`config.mk`:
```
export PLATFORM = asap7
export DESIGN_NAME = ahb_burst_master
export DESIGN_NICKNAME = d
export VERILOG_FILES = /design/src/rtl/ahb_burst_master.sv
export SDC_FILE = /design/constraint.sdc
export NUM_CORES = 1
export LEC_CHECK = 0
export BUFFER_PORTS_ARGS = -buffer_cell BUFx2_ASAP7_75t_R
export CAP_MARGIN = 20
export CORE_MARGIN = 1
export CORE_UTILIZATION = 45
export CORNER = BC
export DETAILED_ROUTE_END_ITERATION = 7
export PLACE_DENSITY = 0.71
export SETUP_SLACK_MARGIN = 5.0
export SYNTH_ARGS = -nofsm -noshare
export SYNTH_HDL_FRONTEND = slang
export SYNTH_SLANG_ARGS = --single-unit
```
`constraint.sdc`:
```
# times in ps, capacitances in fF
create_clock -name I_AM_HCLK -period 1220 [get_ports I_AM_HCLK]
set_input_delay 61 -clock I_AM_HCLK [delete_from_list [all_inputs] [get_ports I_AM_HCLK]]
set_output_delay 61 -clock I_AM_HCLK [all_outputs]
set_load 2 [all_outputs]
```
`src/rtl/ahb_burst_master.sv`:
```
// AHB-Lite master that runs one INCR burst per core_set command, returning read beats
// and pulling write beats through simple valid/ack side channels.
module ahb_burst_master #(
   parameter int P_BOUNDARY_BITS = 10
) (
   input  logic        I_AM_HCLK,
   input  logic        I_AM_HRESET,
   input  logic        I_AM_CMD_VALID,
   output logic        O_AM_CMD_READY,
   input  logic [31:0] I_AM_ADDR,
   input  logic [4:0]  I_AM_COUNT,
   input  logic [2:0]  I_AM_SIZE,
   input  logic        I_AM_WRITE,
   input  logic [31:0] I_AM_WDATA,
   input  logic        I_AM_WVALID,
   output logic        O_AM_WACK,
   output logic [31:0] O_AM_RDATA,
   output logic        O_AM_RVALID,
   output logic        O_AM_DONE,
   output logic        O_AM_ERR,
   output logic        O_AM_BUSY,
   output logic [31:0] O_AM_HADDR,
   output logic [1:0]  O_AM_HTRANS,
   output logic        O_AM_HWRITE,
   output logic [2:0]  O_AM_HSIZE,
   output logic [2:0]  O_AM_HBURST,
   output logic [31:0] O_AM_HWDATA,
   input  logic [31:0] I_AM_HRDATA,
   input  logic        I_AM_HREADY,
   input  logic        I_AM_HRESP
);

   localparam logic [1:0] TR_IDLE   = 2'b00;
   localparam logic [1:0] TR_BUSY   = 2'b01;
   localparam logic [1:0] TR_NONSEQ = 2'b10;
   localparam logic [1:0] TR_SEQ    = 2'b11;

   typedef enum logic [2:0] {S_IDLE, S_ADDR, S_LAST, S_DONE, S_ERR} state_t;

   state_t      state, state_nxt;
   logic [31:0] haddr, prev_addr, hwdata, rdata;
   logic [4:0]  cnt, addr_cnt;
   logic [2:0]  size;
   logic        wr, dphase, err_flag, rvalid;

   logic        cmd_fire, err_hit, accept, last_beat, rd_ok, err_set, burst_on;
   logic [1:0]  trans;
   logic [31:0] step;

   assign cmd_fire  = I_AM_CMD_VALID && O_AM_CMD_READY;
   assign step      = 32'd1 << size;
   assign last_beat = (addr_cnt == cnt - 5'd1);
   // An ERROR response only matters while one of our data phases is outstanding.
   assign err_hit   = dphase && I_AM_HRESP && ((state == S_ADDR) || (state == S_LAST));
   assign accept    = (state == S_ADDR) && trans[1] && I_AM_HREADY;
   assign rd_ok     = dphase && I_AM_HREADY && !I_AM_HRESP && !wr &&
                      ((state == S_ADDR) || (state == S_LAST));

   always_comb begin
      state_nxt = state;
      trans     = TR_IDLE;
      err_set   = 1'b0;
      case (state)
         S_IDLE: begin
            if (cmd_fire)
               state_nxt = (I_AM_COUNT == 5'd0) ? S_DONE : S_ADDR;
         end
         S_ADDR: begin
            if (err_hit) begin
               err_set   = 1'b1;
               state_nxt = I_AM_HREADY ? S_DONE : S_ERR;
            end else begin
               if (!wr || I_AM_WVALID)
                  trans = ((addr_cnt == 5'd0) ||
                           (haddr[31:P_BOUNDARY_BITS] != prev_addr[31:P_BOUNDARY_BITS]))
                          ? TR_NONSEQ : TR_SEQ;
               else
                  trans = (addr_cnt == 5'd0) ? TR_IDLE : TR_BUSY;
               if (I_AM_HREADY && trans[1] && last_beat)
                  state_nxt = S_LAST;
            end
         end
         S_LAST: begin
            if (err_hit) begin
               err_set   = 1'b1;
               state_nxt = I_AM_HREADY ? S_DONE : S_ERR;
            end else if (I_AM_HREADY) begin
               state_nxt = S_DONE;
            end
         end
         S_ERR: begin
            if (I_AM_HREADY)
               state_nxt = S_DONE;
         end
         S_DONE:  state_nxt = S_IDLE;
         default: state_nxt = S_IDLE;
      endcase
   end

   always_ff @(posedge I_AM_HCLK or posedge I_AM_HRESET) begin
      if (I_AM_HRESET) begin
         state     <= S_IDLE;
         haddr     <= 32'd0;
         prev_addr <= 32'd0;
         cnt       <= 5'd0;
         addr_cnt  <= 5'd0;
         size      <= 3'd0;
         wr        <= 1'b0;
         dphase    <= 1'b0;
         err_flag  <= 1'b0;
         hwdata    <= 32'd0;
         rdata     <= 32'd0;
         rvalid    <= 1'b0;
      end else begin
         state  <= state_nxt;
         rvalid <= rd_ok;
         if (rd_ok)
            rdata <= I_AM_HRDATA;
         if (cmd_fire) begin
            haddr    <= I_AM_ADDR;
            cnt      <= I_AM_COUNT;
            addr_cnt <= 5'd0;
            size     <= (I_AM_SIZE > 3'd2) ? 3'd2 : I_AM_SIZE;
            wr       <= I_AM_WRITE;
            err_flag <= 1'b0;
            dphase   <= 1'b0;
         end else begin
            if (err_set)
               err_flag <= 1'b1;
            if (accept) begin
               addr_cnt  <= addr_cnt + 5'd1;
               prev_addr <= haddr;
               // HADDR stays on the final beat so it never points past the burst.
               if (!last_beat)
                  haddr <= haddr + step;
               if (wr)
                  hwdata <= I_AM_WDATA;
               dphase <= 1'b1;
            end else if (I_AM_HREADY) begin
               dphase <= 1'b0;
            end
         end
      end
   end

   assign burst_on       = (state != S_IDLE) && (cnt != 5'd0);
   assign O_AM_CMD_READY = (state == S_IDLE) && !I_AM_HRESET;
   assign O_AM_WACK      = accept && wr;
   assign O_AM_RDATA     = rdata;
   assign O_AM_RVALID    = rvalid;
   assign O_AM_DONE      = (state == S_DONE);
   assign O_AM_ERR       = (state == S_DONE) && err_flag;
   assign O_AM_BUSY      = (state != S_IDLE);
   assign O_AM_HADDR     = haddr;
   assign O_AM_HTRANS    = trans;
   assign O_AM_HWRITE    = burst_on && wr;
   assign O_AM_HSIZE     = burst_on ? size : 3'd0;
   assign O_AM_HBURST    = burst_on ? 3'b001 : 3'b000;
   assign O_AM_HWDATA    = hwdata;

endmodule

```
==> summary.md, run 1 <==
| Metric | Value |
|---|---|
| Status | `finished clean` |
| Post-CTS Setup Bufs | `0` |
| Worst-margin pin slew | `214 ps` |
| Layout Nets | `1213` |
| Largest net degree at the start of global routing | `60` |
| DR DRC count | `0` |
| Max frequency | `2410 MHz` |
| M4 WL | `282 µm` |
| Gpl congestion | `0.557` |
| Post-synthesis register bit count | `137` |
| Hold_ws | `9.21 ps` |
| Fin crit share | `0.340` |
| Reg clk slew, reported paths | `13 ps` |
| Most common cell after layout, fill and taps aside | `BUFx2` |
| Vias | `8137` |
| Netlist Area Pre-Place | `109 µm²` |
| Crit Path Category | `reg2out` |
| Syn avg cell area | `0.142 µm²` |
| Synth top area share | `0.477` |
| I/O pin count | `222` |
| Arrival time worst endpoint | `353 ps` |
| TritonCTS Sinks | `137` |
| RSZ-0062 raised after global routing | `no` |
| Global-route wire length before repair | `3.79 mm` |
| First-pass iteration count of the detailed router | `3` |
| Pint | `0.000649 W` |
| Post-synthesis cell type count | `36` |
| Crit Path Max Fanout | `37` |
| Clock root buffer | `BUFx4` |
| WL M3 | `1.13 mm` |
| WP buf/inv | `3` |
| Clock tree buffer depth | `2` |
| Initial detailed-routing violation count | `184` |
| Relative slew slack | `0.332` |
| Crit path required time | `1159 ps` |
| Family with the most delay on the worst path | `simple AND/OR/NAND/NOR gates` |
| Sequential Power Share | `0.346` |
| Ant diodes | `0` |
| Comb pwr share | `0.492` |
| Routed wire length | `2.46 mm` |
| Initial Util | `0.456` |
| Final Hold Viols | `0` |
| Synth area leaders | `DFFASRHQNx1 (48%), OA21x2 (9.8%), AO21x1 (5.7%), INVx1 (4.9%), XOR2x2 (3.4%)` |
| Total CTS buffers | `17` |
| Max cap viols | `0` |
| Fin Setup TNS | `0 ps` |
| Post-cts resize count | `0` |
| Net Sw Frac | `0.367` |
| Clock Power Share | `0.162` |
| Port bufs | `218` |
| CTS tree | `done` |
| R2R depth | `4` |
| Cells after Synth | `764` |
| Final setup skew | `5.03 ps` |
| Core Footprint | `239 µm²` |
| Final worst path period need | `414 ps` |
| Most frequent cells in the layout | `BUFx2 (219), DFFASRHQNx1 (137), TIEHIx1 (137), INVx1 (120), OA21x2 (105)` |
| Die Area | `308 µm²` |
| Hold WC Path Type | `in2async` |
| Leakage power | `68.6 nW` |
| Startpoint Class | `flip-flop` |
| Most used cell, CP | `INVx1` |
| Share of cells above drive strength 1 | `0.436` |
| Pwr Total | `0.00103 W` |
| Sequential-to-total area share from yosys stat | `0.477` |
| CP max-delay cell | `NAND2x1` |
| Peak VDD IR | `0.00196 V` |
| Final Max Slew Viols | `0` |
| Area leader, netlist | `DFFASRHQNx1` |
| Cells along the critical path | `INVx1 > AND3x1 > AND2x4 > NAND2x1 > INVx1 > BUFx2` |
| Die Span Y | `17.5 µm` |
| Switch Pwr | `0.000377 W` |
| Avg WL per Cell | `2.00 µm` |
| M2 Wirelength | `931 µm` |
| PwrDens | `7480 nW/µm²` |
| Cts hold-fix bufs | `0` |
| YS warnings | `1` |
| Crit. path cell count | `6` |
| # H-tree levels | `4` |
| GRT overflow | `0` |
| Avg Vias per Cell | `6.63` |
| Detailed placement HPWL | `1.80 mm` |
| Core Rows | `57` |
| Vias in the first global route | `7609` |
| Slowest Stage Delay on Critical Path | `91 ps` |
| Worst setup EP type | `output pin` |
| Final setup violation count | `0` |
| Die width | `17.5 µm` |
| Post-route ant nets | `0` |
| Synthesis-to-finish area growth | `25.9%` |
| Clock latency at the later pin of the worst-skew pair | `63 ps` |
| Gr usage total | `0.0964` |
[kinds of logic after synthesis]
family                     count (synthesis)  synth area share
AOI/OAI and AO/OA                        203             0.188
adders and majority gates                  1           0.00188
other                                      2          0.000804
xor gates and xnor gates                  53            0.0799
and+or+nand+nor                          205             0.173
DFF                                      137             0.477
buffers and inverters                    163            0.0789
[cells in the mapped netlist (all sizes together)]
master / count
AND2: 38
TIELO: 1
NOR2: 15
OR4: 18
NAND2: 35
FA: 1
XOR2: 23
AO221: 3
OA21: 105
BUF: 42
AND5: 2
INV: 121
OR3: 25
AO21: 72
XNOR2: 30
AO31: 1
AO32: 3
AO22: 3
OAI22: 1
TIEHI: 1
OA211: 3
DFFASRHQN: 137
OR5: 12
AND4: 5
OAI21: 10
OA22: 1
NAND3: 1
OR2: 42
AND3: 12
AOI211: 1
[per-stage QoR]
step | util | setup WS [ps] | cell area [µm²] | cells
4_1_cts | 0.574 | 807 | 137 | 1228
3_3_place_gp | 0.549 | 823 | 131 | 1195
2_1_floorplan | - | 704 | 115 | 902
3_5_place_dp | 0.551 | 818 | 131 | 1196
5_1_grt | 0.574 | 790 | 137 | 1228
6_report | 0.574 | 806 | 137 | 1228
[per-layer routing]
metal | vias up | track usage | share of wire
M6 | 0 | 0 | 0
M1 | 3002 | - | -
M3 | 590 | 0.180 | 0.46
M5 | 0 | 0.0309 | 0.047
M4 | 133 | 0.0341 | 0.11
M2 | 4412 | 0.232 | 0.38
M7 | - | 0 | 0
[registers in the layout, indices dropped and copies added, names as in the netlist]
| register | cells |
|---|---|
| cnt | 5 |
| O_AM_HWDATA | 32 |
| err_flag | 1 |
| dphase | 1 |
| prev_addr | 22 |
| O_AM_HADDR | 32 |
| addr_cnt | 5 |
| state | 3 |
| wr | 1 |
| size | 2 |
| O_AM_RVALID | 1 |
| O_AM_RDATA | 32 |
[final cells by class]
class / instances / area, µm²
Multi-Input combinational cell: 462 / 48.2
Clock inverter: 14 / 2.20
Inverter: 121 / 5.32
Sequential cell: 137 / 51.9
Tap cell: 114 / 3.32
Clock buffer: 18 / 3.44
Tie cell: 140 / 6.12
Timing Repair Buffer: 222 / 16.5
Fill cell: 1336 / 102
[power groups by stage]
stage | clock [W] | combinational, W | sequential (W)
after floorplan | 0 | 0.000404 | 0.000348
after global placement | 0 | 0.000502 | 0.000357
after detailed placement | 0 | 0.000505 | 0.000358
after CTS | 0.000168 | 0.000507 | 0.000355
after global routing | 0.000174 | 0.000527 | 0.000360
final | 0.000166 | 0.000505 | 0.000355
[final timing paths]
| check | startpoint | end | slack, ps |
|---|---|---|---|
| worst max-delay path | state[0] | O_AM_WACK | 806 |
| worst min-delay path | I_AM_HRESET | O_AM_RDATA[18] | 9 |
| worst max register to register | wr | O_AM_RDATA[1] | 814 |
| worst min register to register | O_AM_RDATA[20] | O_AM_RDATA[20] | 49 |
| max in group asynchronous | I_AM_HRESET | prev_addr[20] | 1065 |
| min in group I_AM_HCLK | I_AM_WDATA[1] | O_AM_HWDATA[1] | 11 |
Note: power is estimated with default switching activity, not from simulation.
==> run 2: changes to the inputs <==
PLACE_DENSITY = 0.73   (was 0.71)
clock period = 340 ps   (was 1220 ps; I/O delays follow)
==> run 2 against run 1 <==
Against the previous run:
- wire length is 12% higher
- critical path depth is 1 higher
- final area is 14% higher
- highest routed layer unchanged
==> summary.md, run 2 (same netlist as run 1, synthesis figures left out) <==
| Metric | Value |
|---|---|
| Worst-margin pin slew | `124 ps (-89.4 ps)` |
| DR DRC count | `0 (unchanged)` |
| Routed wire length | `2.75 mm (+12%)` |
| GRT overflow | `0 (unchanged)` |
| Placed cells | `1206 (+0.84%)` |
| Largest net degree at the start of global routing | `52 (-13%)` |
| Final setup skew | `4.54 ps (-0.486 ps)` |
| Critical R2R Capture | `O_AM_HADDR[14]` |
| Initial Util | `0.456 (unchanged)` |
| Worst setup EP type | `output pin` |
| TritonCTS Sinks | `137 (unchanged)` |
| Hold endpoint | `O_AM_HADDR[8]` |
| Share of cells above drive strength 1 | `0.546 (+0.110)` |
| R2R depth | `8 (+4)` |
| Die Span Y | `17.5 µm (unchanged)` |
| Core Rows | `57 (unchanged)` |
| Most common cell after layout, fill and taps aside | `BUFx2` |
| Ant diodes | `0 (unchanged)` |
| Layout Nets | `1486 (+23%)` |
| Crit path required time | `323 ps (-836 ps)` |
| Startpoint Class | `flip-flop` |
| Hold path start | `I_AM_ADDR[8]` |
| CTS tree | `done` |
| Hold_ws | `2.11 ps (-7.10 ps)` |
| Relative slew slack | `0.611 (+0.279)` |
| Crit Path Max Fanout | `38 (+2.7%)` |
| Clock root buffer | `BUFx4` |
| Synthesis-to-finish area growth | `43.9%` |
| Layout fillers | `1213 (-9.2%)` |
| Global-route wire length before repair | `4.22 mm (+11%)` |
| Max cap viols | `0 (unchanged)` |
| Vias in the first global route | `8763 (+15%)` |
| PwrDens | `24900 nW/µm² (+230%)` |
| Post-CTS Setup Bufs | `0 (unchanged)` |
| Initial detailed-routing violation count | `185 (+0.54%)` |
| Gr usage total | `0.106 (+0.00970)` |
| Final Max Slew Viols | `0 (unchanged)` |
| Reg clk slew, reported paths | `13 ps (about the same)` |
| Leakage power | `81.4 nW (+19%)` |
| Worst r2r src | `state[0]` |
| First-pass iteration count of the detailed router | `4 (+1)` |
| Max frequency | `3090 MHz` |
| # H-tree levels | `4 (unchanged)` |
| I/O pin count | `222 (unchanged)` |
| Avg WL per Cell | `1.83 µm (-8.5%)` |
| Die Area | `308 µm² (unchanged)` |
| Fin crit share | `0.951` |
| Final worst path period need | `323 ps` |
| Post-cts resize count | `0 (unchanged)` |
| Die width | `17.5 µm (unchanged)` |
| RSZ-0062 raised after global routing | `yes` |
| Detailed placement HPWL | `1.85 mm (+2.8%)` |
| Peak VDD IR | `0.00661 V (+240%)` |
| Final setup violation count | `0 (unchanged)` |
| Most frequent cells in the layout | `BUFx2 (481), DFFASRHQNx1 (137), TIEHIx1 (137), INVx1 (120), OA21x2 (105)` |
| Avg Vias per Cell | `6.24 (-5.8%)` |
| Arrival time worst endpoint | `306 ps (-47 ps)` |
| Core Footprint | `239 µm² (unchanged)` |
| Final Hold Viols | `0 (unchanged)` |
| Clock latency at the later pin of the worst-skew pair | `62 ps (about the same)` |
| Gpl congestion | `0.545 (-2.0%)` |
| Post-route ant nets | `0 (unchanged)` |
| Hold depth | `5` |
| Total CTS buffers | `17 (unchanged)` |
| Internal reg-to-reg setup slack | `39 ps (-775 ps)` |
| Hold WC Path Type | `in2reg` |
| Fin Setup TNS | `0 ps (unchanged)` |
| Non-Filler Instances | `1500 (+22%)` |
| Crit Path Category | `reg2out` |
| Port bufs | `218 (unchanged)` |
| Status | `finished clean` |
| Clock tree buffer depth | `2 (unchanged)` |
| Vias | `9361 (+15%)` |
## run 2: cell count changes in the layout (fill, tap and decap cells not counted), moves of 2 or more
cell | previous run | this run
INVx4 | 5 | 3
INVx5 | 3 | 8
BUFx3 | 3 | 12
BUFx2 | 219 | 481
INVx3 | 3 | 1
## run 2: area by class of cell
class                   instances  area [µm²]  share of cell area
well taps                     114        3.32              0.0212
clock inverters                13        1.72              0.0110
repair buffers                494        36.3               0.232
multi-input cells             463        48.3               0.308
inverters                     121        5.32              0.0340
tie cells                     140        6.12              0.0391
clock buffers                  18        3.60              0.0230
flip-flops and latches        137        51.9               0.332
## run 2: timing repair
item	CTS	global route
hold endpoints to repair	149	14
endpoints found under the setup margin	1	1
hold buffers	249	14
cloned	0	1
## run 2: worst max-delay path by stage
stage,cells past startpoint,startpoint,slack [ps],end
6_report,7,state[0],17,O_AM_WACK
5_1_grt,7,state[0],4,O_AM_WACK
4_1_cts,8,state[0],14,O_AM_HADDR[14]
3_5_place_dp,10,size[1],58,O_AM_HADDR[12]
3_3_place_gp,7,state[0],61,O_AM_HADDR[12]
2_1_floorplan,6,I_AM_HRESET,34,O_AM_HADDR[10]
## run 2: worst max-delay path, stage by stage (launching register included)
cell         delay [ps]
DFFASRHQNx1          58
INVx1                21
AND3x1               40
AND2x4               36
NAND2x1              10
BUFx3                34
INVx1                13
BUFx2                17
## run 2: report_power, final
part	total (W)	internal [W]	leakage, nW	switching (W)
Sequential	0.00126	0.00104	16.1	0.000221
Clock	0.000607	0.000325	4.47	0.000282
Combinational	0.00203	0.00111	60.9	0.000913
## run 2: layer usage
layer	vias up	routed length [µm]	track usage
M7	-	0	0
M6	0	0	0
M5	0	119	0.0283
M4	146	301	0.0303
M3	657	1370	0.219
M2	5004	959	0.242
M1	3554	-	-
## run 2: stage by stage
| step | power [W] | setup WS (ps) | util | area, µm² |
|---|---|---|---|---|
| 2_1_floorplan | 0.00269 | 33.7 | - | 115 |
| 4_1_cts | 0.00388 | 14.4 | 0.652 | 155 |
| 3_3_place_gp | 0.00310 | 60.7 | 0.554 | 132 |
| 5_1_grt | 0.00401 | 4.10 | 0.657 | 157 |
| 6_report | 0.00390 | 16.5 | 0.657 | 157 |
| 3_5_place_dp | 0.00311 | 57.5 | 0.554 | 132 |
